===== config.mk =====
export PLATFORM = ihp-sg13g2
export DESIGN_NAME = error_display_sequencer
export DESIGN_NICKNAME = d
export VERILOG_FILES = /design/src/rtl/error_display_sequencer.sv
export SDC_FILE = /design/constraint.sdc
export NUM_CORES = 1
export LEC_CHECK = 0
export CORE_UTILIZATION = 40
export DETAILED_ROUTE_END_ITERATION = 7
export DONT_BUFFER_PORTS = 1
export HOLD_SLACK_MARGIN = 0.03
export RECOVER_POWER = 50
export SETUP_SLACK_MARGIN = 0.02
export SYNTH_ARGS = -nofsm -noshare
export SYNTH_HDL_FRONTEND = slang
export SYNTH_SLANG_ARGS = --single-unit

===== constraint.sdc =====
create_clock -name clock -period 1.6 [get_ports clock]
set_input_delay 0.24 -clock clock [delete_from_list [all_inputs] [get_ports clock]]
set_output_delay 0.24 -clock clock [all_outputs]
set_load 0.005 [all_outputs]

===== src/rtl/error_display_sequencer.sv =====
// Error-message display sequencer: latches the sensor error, scans four letter
// positions for the 7-segment decoder, optionally blinks, and holds until acknowledged.
//
// state | meaning
// ------+--------------------------------------------------------------
// IDLE  | no latched error; display dark, index 00
// SCAN  | error latched; rotating through positions 0..3, blink optional
module error_display_sequencer #(
   parameter int DIV_SCAN     = 50000,
   parameter int BLINK_FRAMES = 250
) (
   input  logic       clock,
   input  logic       reset,
   input  logic       erro_sensor,
   input  logic       ack,
   output logic       saida1Contador,
   output logic       saida2Contador,
   output logic [3:0] digito_en,
   output logic       erro_ativo
);

   localparam int PW = (DIV_SCAN > 1) ? $clog2(DIV_SCAN) : 1;
   localparam int FW = (BLINK_FRAMES > 0) ? (($clog2(BLINK_FRAMES + 1) > 0) ? $clog2(BLINK_FRAMES + 1) : 1) : 1;
   localparam logic [PW-1:0] PRESC_TC = PW'(DIV_SCAN - 1);
   localparam logic [FW-1:0] FRAME_TC = FW'((BLINK_FRAMES > 0) ? BLINK_FRAMES - 1 : 0);

   typedef enum logic [0:0] {IDLE = 1'b0, SCAN = 1'b1} state_t;

   state_t          state, state_n;
   logic [PW-1:0]   presc, presc_n;
   logic [1:0]      idx, idx_n;
   logic [3:0]      ena, ena_n;
   logic [FW-1:0]   frame, frame_n;
   logic            phase, phase_n;
   logic [3:0]      dig, dig_n;
   logic            ativo, ativo_n;

   always_ff @(posedge clock) begin
      if (reset) begin
         state <= IDLE;
         presc <= '0;
         idx   <= 2'b00;
         ena   <= 4'b0001;
         frame <= '0;
         phase <= 1'b0;
         dig   <= 4'b0000;
         ativo <= 1'b0;
      end else begin
         state <= state_n;
         presc <= presc_n;
         idx   <= idx_n;
         ena   <= ena_n;
         frame <= frame_n;
         phase <= phase_n;
         dig   <= dig_n;
         ativo <= ativo_n;
      end
   end

   always_comb begin
      state_n = IDLE;
      presc_n = '0;
      idx_n   = 2'b00;
      ena_n   = 4'b0001;
      frame_n = '0;
      phase_n = 1'b0;
      dig_n   = 4'b0000;
      ativo_n = 1'b0;

      case (state)
         IDLE: begin
            if (erro_sensor) begin
               state_n = SCAN;
               dig_n   = 4'b0001;
               ativo_n = 1'b1;
            end
         end

         SCAN: begin
            // leaving on acknowledge overrides any pending advance
            if (!(ack && !erro_sensor)) begin
               state_n = SCAN;
               ativo_n = 1'b1;
               presc_n = presc + PW'(1);
               idx_n   = idx;
               ena_n   = ena;
               frame_n = frame;
               phase_n = phase;
               if (presc == PRESC_TC) begin
                  presc_n = '0;
                  idx_n   = idx + 2'd1;
                  ena_n   = {ena[2:0], ena[3]};
                  if (idx == 2'b11 && BLINK_FRAMES > 0) begin
                     if (frame == FRAME_TC) begin
                        frame_n = '0;
                        phase_n = ~phase;
                     end else begin
                        frame_n = frame + FW'(1);
                     end
                  end
               end
               dig_n = phase_n ? 4'b0000 : ena_n;
            end
         end

         default: state_n = IDLE;
      endcase
   end

   assign saida1Contador = idx[1];
   assign saida2Contador = idx[0];
   assign digito_en      = dig;
   assign erro_ativo     = ativo;

endmodule


==> results of run 1 <==
-- cell usage after synthesis --
library cell	instances
and3_1	5
or3_2	1
mux2_1	3
nor4_2	2
or2_1	3
buf_1	4
dfrbpq_1	36
inv_1	8
nand4_1	9
nor3_1	3
o21ai_1	8
a21oi_1	10
or4_2	1
or4_1	3
nand3b_1	4
nor2_1	26
nand2_1	14
nand2b_1	4
tiehi	1
nor2b_1	1
buf_2	1
xor2_1	14
nor4_1	3
nor3_2	1
or3_1	1
and2_1	7
xnor2_1	6
nand3_1	5
-- worst max-delay path, stage by stage (launching register included) --
cell and delay [ns]:
dfrbpq_1 0.23, nand4_1 0.17, or4_2 0.28, nor4_2 0.21, xnor2_1 0.19, and3_1 0.16
-- cell families (layout without fill, tap and decap cells) --
logic type             after synthesis  in the layout  synth area share [%]
buffers and inverters               13             28                  2.51
AO/OA/AOI/OAI                       18             18                  5.02
flip-flops                          36             36                  54.2
multiplexers                         3              3                  1.67
other                                1             36                 0.223
AND/OR/NAND/NOR                     93             93                  27.4
XOR/XNOR                            20             20                  8.93
-- flip-flops by register name (all words and copies together), names as in the netlist --
register and cells:
presc 16, frame 8, digito_en 4, ena 4, idx 2, erro_ativo 1
phase 1
-- area by class of cell --
type | count | share of cell area [%]
clock buffer | 9 | 3.56
clock inverter | 4 | 0.593
sequential | 36 | 48.0
inverter | 8 | 1.19
timing repair buffer | 7 | 1.38
multi-input combinational | 134 | 38.1
tie | 36 | 7.12
-- metal layers --
layer | up-vias | global-route usage (%) | routed length [um]
Metal5 | - | 0 | 0
Metal4 | 0 | 0 | 1
Metal3 | 2 | 6.94 | 1910
Metal2 | 542 | 9.77 | 2260
Metal1 | 717 | - | -
-- worst paths after layout --
path | end | slack, ns | cells past startpoint
worst max-delay path | digito_en[2]$_SDFF_PP0_ | 0.24 | 5
worst min-delay path | erro_ativo$_SDFF_PP0_ | 0.09 | 1
worst max register to register | digito_en[2]$_SDFF_PP0_ | 0.24 | 5
worst min register to register | frame[6]$_SDFFE_PP0P_ | 0.32 | 2
-- power by group through the flow --
stage	combinational (mW)	sequential, mW	clock, mW
floorplan	0.0192	1.23	0
global placement	0.0230	1.23	0
detailed placement	0.0229	1.23	0
CTS	0.0230	1.22	0.433
global route	0.0280	1.22	0.473
finish	0.0239	1.22	0.418
==> flow_summary.yaml, run 1 <==
pwr:
  internal-power_mw: 1.43
  irDropWorstVdd_mv: 3.00
  total_power_mw: 1.66
  power.share.switching_pct: 13.6
  switching_power_uw: 226
  total_leakage_power_nw: 266
  share_clk_of_total_power_pct: 25.2
  cell_area_power_density_nw_per_um2: 452
  share_seq_of_total_power_pct: 73.4
  combinationalPowerShare_pct: 1.4
run_status:
  outcome: "complete, no violations"
worst_setup_path:
  crit_path_start: "presc[0]$_SDFF_PP0_"
  worst_ep_arrival_time_ns: 1.46
  critPathLaunchType: "register"
  worstPathMaxFanout: 5
  endpoint_kind: "register"
  critPathKind: "register to register"
  crit_required_ns: 1.70
  worst_r2r_startpoint: "presc[0]$_SDFF_PP0_"
logic_synthesis:
  synthesis.instances: 184
  yosys.cell_types.count: 28
  ys_seq_area_share_pct: 54.2
  syn_area_per_cell_um2: 17.7
  synth_top_area_cell: "dfrbpq_1"
  netlist_area_before_placement_um2: 3250
  netlist_top_cells_area: "dfrbpq_1 54%, xor2_1 6.3%, nor2_1 5.8%"
  yosysTopAreaCellShare_pct: 54.2
  number_of_flip_flops_and_latches_in_the_synthesized_netlist: 36
  yosys_warnings: 1
floorplan:
  taps: 0
  floorplan.initialDensity_pct: 41.7
  num_io_pins: 11
  floorplan.die.height_um: 125
  floorplan.core_area_um2: 7800
  floorplan.rows: 23
  fp.dieW_um: 125
  design.die.area_um2: 15700
cells_and_area:
  count_of_inserted_antenna_diode_cells: 0
  nets: 236
  seqCellArea_um2: 1760
  fin_cells: 234
  final_util_pct: 47.0
  layout-drive-gt1-share_pct: 5.98
  commonest_cells_after_routing_fill_and_taps_aside: "36 x dfrbpq_1, 36 x tiehi, 26 x nor2_1, 14 x nand2_1, 14 x xor2_1"
  finished_cell_area_um2: 3670
  final.fill_count: 475
  multi_input_area_um2: 1400
  areaGrowthSynthToFinish_pct: 12.9
run:
  drv_cap: 0
timing:
  fanout_violations: 0
  finalHoldWorstSlack_ns: 0.0949
  finalMaxSlewViolations: 0
  setup_violations: 0
  tns_ns: 0
  timing_hold_violations_final: 0
  achievable-frequency_ghz: 0.736
  period_share_pct: 84.9
  rsz0062_at_grt: "false"
  timing.max_slew.rel_slack_pct: 85.7
  final_setup_slack_of_the_worst_path_ns: 0.241
  worst-slew-pin-transition_ns: 0.357
  min_tclk_post_route_ns: 1.36
  clock-skew-final_ns: 0.00579
clock_network:
  post_cts.repair.setup_buffers: 0
  clk_path_buf_depth: 2
  tritoncts.num_buffers: 9
  clock_pin_transition_on_the_worst_setup_and_hold_timing_paths_ns: 0.04
  cts-root-buf: "buf_4"
  cts_num_sinks: 36
  insertion_delay_ns: 0.22
  cts_max_level: 3
  post_cts_resized: 0
  cts.hold.buffers_added: 0
  tritoncts_clock_tree: "built"
grt:
  globalRouteOverflowTotal: 0
  globalRouteTotalUtil_pct: 4.10
  initial_antenna_violation_count: 0
  largest_net_degree_at_the_start_of_global_routing: 9
  vias_in_the_first_global_route: 1272
  grt_pass1_wl_mm: 6.96
min_path:
  min_path_type: "input pin to register"
  timing.hold.worst.start: "reset"
drt:
  num_vias: 1261
  drcViolationCount: 0
  finalWirelength_mm: 4.18
  avgViaCountPerCell: 5.39
  routedWlPerCell_um: 17.8
  dr.first_iter.drc_count: 53
  final_antenna_net_count: 0
  dr.pass1.iters: 4
placement:
  port_buffers: 0
  gp_congestion: 0.436
  placed_cell_area_um2: 3520
  dp.final_hpwl_mm: 3.22
  post-place-cells: 221
  preCtsSetupSlack_ns: 0.258
Power figures use the tool's default switching activity.
==> run 2: changes to the inputs <==
--- a/config.mk
+++ b/config.mk
@@ -5,6 +5,7 @@
 export SDC_FILE = /design/constraint.sdc
 export NUM_CORES = 1
 export LEC_CHECK = 0
+export ABC_AREA = 1
 export CORE_UTILIZATION = 40
 export DETAILED_ROUTE_END_ITERATION = 7
 export DONT_BUFFER_PORTS = 1
==> constraint.sdc (replaced) <==
create_clock -name clock -period 1.12 [get_ports clock]
set_input_delay 0.168 -clock clock [delete_from_list [all_inputs] [get_ports clock]]
set_output_delay 0.168 -clock clock [all_outputs]
set_load 0.005 [all_outputs]
==> run 2 against run 1 <==
Net effect:
- the flow now finishes with violations (negative setup slack)
- die area shrank 1.9%
- hold slack got worse by 0.028 ns
- area after synthesis fell by 2.6%
- setup slack got worse by 0.53 ns
- synthesized cell count up 13%
- fmax fell by 3.7%
- power up 47%
- largest cell class unchanged
- largest power group unchanged
==> flow_summary.yaml, run 2 <==
run_status:
  outcome: "complete, but fails checks"
  violations: "negative setup slack"
timing:
  setup_violations: 24
  timing_hold_violations_final: 0
  min_tclk_post_route_ns: 1.41
  fanout_violations: 0
  final_setup_slack_of_the_worst_path_ns: -0.291
  achievable-frequency_ghz: 0.709
  worst-slew-pin-transition_ns: 0.300
  rsz0062_at_grt: "true"
  finalMaxSlewViolations: 0
  period_share_pct: 126
  clock-skew-final_ns: 0.00302
  timing.max_slew.rel_slack_pct: 88.0
worst_setup_path:
  worst_ep_arrival_time_ns: 1.52
  critPathLaunchType: "register"
  crit_path_cell_trace: "nand2_2 -> nor3_2 -> buf_1 -> buf_2 -> buf_2 -> buf_1 -> buf_1 -> buf_1 -> buf_1 -> buf_1 -> buf_1 -> buf_1 -> buf_1 -> buf_1 -> nor3_1"
  critical-path-max-stage-delay_ns: 0.19
  crit_required_ns: 1.23
  slowest_stage_cell_on_the_critical_path: "dfrbpq_2"
  worstPathMaxFanout: 4
  critPathMostFrequentCell: "buf_1"
  critPathKind: "register to register"
  endpoint_kind: "register"
logic_synthesis:
  commonest_cells_in_the_synthesized_netlist: "38 x inv_1, 37 x nor2_1, 36 x dfrbpq_1, 24 x nor3_1, 13 x nand2_1"
  synth_most_common_cell: "inv_1"
  ys_seq_area_share_pct: 55.7
  netlist_area_before_placement_um2: 3170
  yosysTopAreaCellShare_pct: 55.7
  netlist_top_cells_area: "dfrbpq_1 56%, nor2_1 8.5%, nor3_1 6.9%"
  synth_top_area_cell: "dfrbpq_1"
  yosys_warnings: 1
  synthesis.instances: 208
  ys.flop_type: "dfrbpq_1"
  yosys.cell_types.count: 23
  syn_area_per_cell_um2: 15.2
  number_of_flip_flops_and_latches_in_the_synthesized_netlist: 36
drt:
  avgViaCountPerCell: 4.81
  wl_metal4_um: 147
  dr.pass1.iters: 4
  dr.first_iter.drc_count: 114
  finalWirelength_mm: 5.08
  num_vias: 1596
  final_antenna_net_count: 0
  metal3WireLength_mm: 2.02
  drcViolationCount: 0
  routedWlPerCell_um: 15.3
  routedLengthmetal2_mm: 2.91
cells_and_area:
  max_flop_register: "presc"
  fin_cells: 332
  count_of_inserted_antenna_diode_cells: 0
  layout.cells.most_common: "buf_1"
  final.fill_count: 441
  nets: 331
  finished_cell_area_um2: 4380
  areaGrowthSynthToFinish_pct: 38.1
  largest_registers: "presc x16, frame x8"
  commonest_cells_after_routing_fill_and_taps_aside: "65 x buf_1, 37 x inv_1, 36 x tiehi, 33 x dfrbpq_1, 27 x nor2_1"
  largest_register_ff_count: 16
  layout-drive-gt1-share_pct: 20.5
clock_network:
  cts_num_sinks: 36
  tritoncts_clock_tree: "built"
  cts.hold.buffers_added: 0
  clock_pin_transition_on_the_worst_setup_and_hold_timing_paths_ns: 0.04
  clk_path_buf_depth: 2
  tritoncts.num_buffers: 9
  insertion_delay_ns: 0.22
  cts_max_level: 3
  cts-root-buf: "buf_4"
pwr:
  cell_area_power_density_nw_per_um2: 557
  total_leakage_power_nw: 222
  irDropWorstVdd_mv: 4.13
  total_power_mw: 2.44
grt:
  initial_antenna_violation_count: 0
  vias_in_the_first_global_route: 1622
  grt_pass1_wl_mm: 8.74
  globalRouteTotalUtil_pct: 4.98
  globalRouteOverflowTotal: 0
  largest_net_degree_at_the_start_of_global_routing: 9
floorplan:
  design.die.area_um2: 15400
  num_io_pins: 11
  floorplan.rows: 23
  fp.dieW_um: 124
  floorplan.core_area_um2: 7680
  floorplan.die.height_um: 124
  taps: 0
  floorplan.initialDensity_pct: 41.3
placement:
  post-place-cells: 296
  preCtsSetupSlack_ns: -0.223
  dp.final_hpwl_mm: 3.60
  placed_cell_area_um2: 3820
  port_buffers: 0
  gp_congestion: 0.456
run:
  drv_cap: 0
min_path:
  min_path_type: "input pin to register"
==> run 2: cell count changes after synthesis, moves of 4 or more <==
| cell | before | now |
|---|---|---|
| nor3_1 | 3 | 24 |
| nand2_2 | 0 | 4 |
| xnor2_1 | 6 | 1 |
| nor2_1 | 26 | 37 |
| xor2_1 | 14 | 0 |
| nor2b_1 | 1 | 5 |
| and3_1 | 5 | 0 |
| and2_1 | 7 | 1 |
| inv_1 | 8 | 38 |
==> run 2: final cells by class <==
type                    count  area [um^2]  share of cell area [%]
clock buffers              12          152                    3.48
clock inverters             4         21.8                   0.498
tie cells                  36          261                    5.97
flip-flops and latches     36         1770                    40.4
multi-input cells         129         1300                    29.6
inverters                  40          230                    5.27
repair buffers             75          646                    14.8
==> run 2: routing by layer <==
layer | vias up | GRT usage (%) | part of all wire, %
Metal1 | 903 | - | -
Metal2 | 665 | 13.6 | 57
Metal3 | 28 | 7.09 | 40
Metal4 | 0 | 0.0612 | 2.9
Metal5 | - | 0 | 0
==> run 2: critical path: cells and delay by family, from the launching register on <==
kind,cells,cell delay (ns)
buffers and inverters,12,0.85
and+or+nand+nor,3,0.26
DFF,1,0.19
==> run 2: kinds of logic after synthesis <==
logic type / after synthesis / synth area share [%]
buffers and inverters: 42 / 7.45
other: 1 / 0.229
and+or+nand+nor: 114 / 32.1
xor gates and xnor gates: 1 / 0.458
AOI/OAI and AO/OA: 14 / 4.12
DFF: 36 / 55.7
==> run 2: what timing repair did <==
action	4_1_cts	5_1_grt
endpoints found under the setup margin	32	35
pin swaps	14	21
resized for setup	26	25
setup buffers	30	13
==> run 2: stage by stage <==
stage	utilization, %	TNS [ns]	hold slack, ns
final	57.0	-3.79	0.0672
after floorplan	-	-2.54	0.247
after CTS	55.3	-3.30	0.0555
after global placement	49.8	-2.75	0.294
after global routing	57.0	-8.12	0.0623
after detailed placement	49.8	-3.54	0.297
==> run 2: worst paths after layout <==
path                                            start                 endpoint  slack (ns)  depth (start not counted)
worst max register to register    presc[0]$_SDFF_PP0_      presc[3]$_SDFF_PP0_       -0.29                         15
worst min-delay path                      erro_sensor  digito_en[0]$_SDFF_PP0_        0.07                          2
worst max-delay path              presc[0]$_SDFF_PP0_      presc[3]$_SDFF_PP0_       -0.29                         15
worst min register to register  frame[6]$_SDFFE_PP0P_    frame[6]$_SDFFE_PP0P_        0.32                          2
==> run 2: report_power, final <==
group	internal, mW	switching (mW)	total, mW
Combinational	0.0162	0.0377	0.0540
Clock	0.335	0.305	0.640
Sequential	1.74	0.00339	1.75
==> run 3: changes to the inputs <==
--- a/config.mk
+++ b/config.mk
@@ -6,12 +6,13 @@
 export NUM_CORES = 1
 export LEC_CHECK = 0
 export ABC_AREA = 1
+export BUFFER_PORTS_ARGS = -buffer_cell sg13g2_buf_2
 export CORE_UTILIZATION = 40
 export DETAILED_ROUTE_END_ITERATION = 7
-export DONT_BUFFER_PORTS = 1
 export HOLD_SLACK_MARGIN = 0.03
 export RECOVER_POWER = 50
 export SETUP_SLACK_MARGIN = 0.02
+export SKIP_LAST_GASP = 1
 export SYNTH_ARGS = -nofsm -noshare
 export SYNTH_HDL_FRONTEND = slang
 export SYNTH_SLANG_ARGS = --single-unit
==> constraint.sdc (replaced) <==
create_clock -name clock -period 1.6 [get_ports clock]
set_input_delay 0.24 -clock clock [delete_from_list [all_inputs] [get_ports clock]]
set_output_delay 0.24 -clock clock [all_outputs]
set_load 0.005 [all_outputs]
==> run 3 against run 2 <==
Net effect:
- the run now ends clean
- hold slack improved by 0.14 ns
- count of clock-buffer cells in the layout is 3 lower
- sequential share of layout area grew 5.5 points
- non-clock buffer count down 38
- setup slack gained 0.33 ns
- core utilization shrank 6.9 points
- clock power down 34%
- combinational power decreased by 36%
- fmax fell by 9.6%
- clock skew is 0.0016 ns higher
- die area did not move
- critical path type unchanged
- critical endpoint is now presc[15]$_SDFF_PP0_
==> flow_summary.yaml, run 3 (synthesis results as in run 2) <==
run_status:
  outcome: "complete, no violations"
grt:
  globalRouteTotalUtil_pct: 4.26
  globalRouteOverflowTotal: 0
  vias_in_the_first_global_route: 1423
  largest_net_degree_at_the_start_of_global_routing: 9
  grt_pass1_wl_mm: 7.36
  initial_antenna_violation_count: 0
worst_setup_path:
  endpoint_kind: "register"
  setup.reg_to_reg.worst_slack_ns: 0.04
  crit_path_start: "presc[0]$_SDFF_PP0_"
  r2r-end: "presc[15]$_SDFF_PP0_"
  crit_required_ns: 1.71
  worst_ep_arrival_time_ns: 1.67
  cp-endpoint: "presc[15]$_SDFF_PP0_"
  worst_r2r_startpoint: "presc[0]$_SDFF_PP0_"
  critPathKind: "register to register"
  worstPathMaxFanout: 5
  critPathLaunchType: "register"
  ff2ff_path_depth: 9
min_path:
  min_delay_path_depth: 3
  min_path_type: "input pin to register"
timing:
  worst-slew-pin-transition_ns: 0.311
  finalMaxSlewViolations: 0
  fanout_violations: 0
  rsz0062_at_grt: "true"
  timing_hold_violations_final: 0
  period_share_pct: 97.6
  setup_violations: 0
  clock-skew-final_ns: 0.00461
  min_tclk_post_route_ns: 1.56
  achievable-frequency_ghz: 0.641
  timing.max_slew.rel_slack_pct: 87.6
cells_and_area:
  count_of_inserted_antenna_diode_cells: 0
  nets: 293
  areaGrowthSynthToFinish_pct: 21.5
  final.fill_count: 457
  largest_register_ff_count: 16
  commonest_cells_after_routing_fill_and_taps_aside: "42 x inv_1, 36 x nor2_1, 36 x tiehi, 35 x dfrbpq_1, 33 x buf_1"
  layout-drive-gt1-share_pct: 9.97
  fin_cells: 291
  max_flop_register: "presc"
  layout.cells.most_common: "inv_1"
  largest_registers: "presc x16, frame x8"
clock_network:
  cts.hold.buffers_added: 0
  cts_num_sinks: 36
  clk_path_buf_depth: 2
  cts-root-buf: "buf_4"
  tritoncts.num_buffers: 9
  clock_pin_transition_on_the_worst_setup_and_hold_timing_paths_ns: 0.04
  insertion_delay_ns: 0.23
  tritoncts_clock_tree: "built"
  cts_max_level: 3
pwr:
  irDropWorstVdd_mv: 2.08
  total_leakage_power_nw: 249
  combinationalPowerShare_pct: 2.0
  total_power_mw: 1.68
  power.share.switching_pct: 14.1
  share_clk_of_total_power_pct: 25.2
  share_seq_of_total_power_pct: 72.8
  internal-power_mw: 1.44
  cell_area_power_density_nw_per_um2: 436
  switching_power_uw: 236
floorplan:
  fp.dieW_um: 124
  num_io_pins: 11
  taps: 0
  floorplan.rows: 23
  design.die.area_um2: 15400
  floorplan.die.height_um: 124
  floorplan.core_area_um2: 7680
  floorplan.initialDensity_pct: 41.3
drt:
  metal3WireLength_mm: 1.93
  drcViolationCount: 0
  routedWlPerCell_um: 15.4
  dr.pass1.iters: 4
  routedLengthmetal2_mm: 2.48
  avgViaCountPerCell: 4.93
  wl_metal4_um: 53
  finalWirelength_mm: 4.47
  final_antenna_net_count: 0
  num_vias: 1434
  dr.first_iter.drc_count: 56
placement:
  port_buffers: 10
  post-place-cells: 256
  dp.final_hpwl_mm: 3.25
  gp_congestion: 0.486
run:
  drv_cap: 0
-- run 3: worst max-delay path, stage by stage (launching register included) --
cell and delay [ns]:
dfrbpq_2 0.20, nand2_2 0.07, nor3_2 0.16, nand4_1 0.24, nor3_2 0.16, nand4_1 0.21, nor3_2 0.18, nand2_1 0.10
nand2b_1 0.05, nor2b_1 0.08
-- run 3: layout make-up --
cell class	count	area (um^2)	area share, %
Tie cell	36	261	6.79
Clock buffer	9	131	3.39
Sequential cell	36	1770	45.9
Clock inverter	4	21.8	0.566
Timing Repair Buffer	37	276	7.17
Multi-Input combinational cell	129	1170	30.5
Inverter	40	221	5.75
-- run 3: metal layers --
metal   vias to the layer above  share of wire, %  track usage (%)
Metal1                      822                 -                -
Metal2                      598                56             11.2
Metal3                       14                43             6.45
Metal4                        0               1.2                0
Metal5                        -                 0                0
-- run 3: per-stage QoR --
| step | area [um^2] | setup WS, ns | util, % | hold slack (ns) | setup TNS [ns] |
|---|---|---|---|---|---|
| 3_3_place_gp | 3540 | 0.145 | 46.1 | 0.270 | 0 |
| 6_report | 3850 | 0.0388 | 50.1 | 0.211 | 0 |
| 5_1_grt | 3850 | -0.101 | 50.1 | 0.195 | -0.353 |
| 3_5_place_dp | 3540 | 0.0662 | 46.1 | 0.275 | 0 |
| 4_1_cts | 3690 | 0.0472 | 48.0 | 0.205 | 0 |
| 2_1_floorplan | 3420 | 0.244 | - | 0.258 | 0 |
-- run 3: power groups by stage --
stage	Combinational, mW	Clock [mW]	Sequential (mW)
after floorplan	0.0215	0	1.24
after global placement	0.0335	0	1.24
after detailed placement	0.0335	0	1.24
after CTS	0.0335	0.439	1.22
after global routing	0.0403	0.475	1.22
final	0.0344	0.423	1.22
-- run 3: how the worst min path moves through the flow --
stage / startpoint / endpoint / slack [ns]
after detailed placement: presc[0]$_SDFF_PP0_ / presc[0]$_SDFF_PP0_ / 0.27
after global placement: presc[0]$_SDFF_PP0_ / presc[0]$_SDFF_PP0_ / 0.27
after global routing: erro_sensor / digito_en[0]$_SDFF_PP0_ / 0.20
final: erro_sensor / digito_en[0]$_SDFF_PP0_ / 0.21
after CTS: erro_sensor / digito_en[0]$_SDFF_PP0_ / 0.20
after floorplan: presc[0]$_SDFF_PP0_ / presc[0]$_SDFF_PP0_ / 0.26
-- run 3: repair_timing --
action,4_1_cts,5_1_grt
endpoints found under the hold margin,0,0
setup buffers,0,22
setup endpoints to repair,0,10
gates resized for setup,0,3
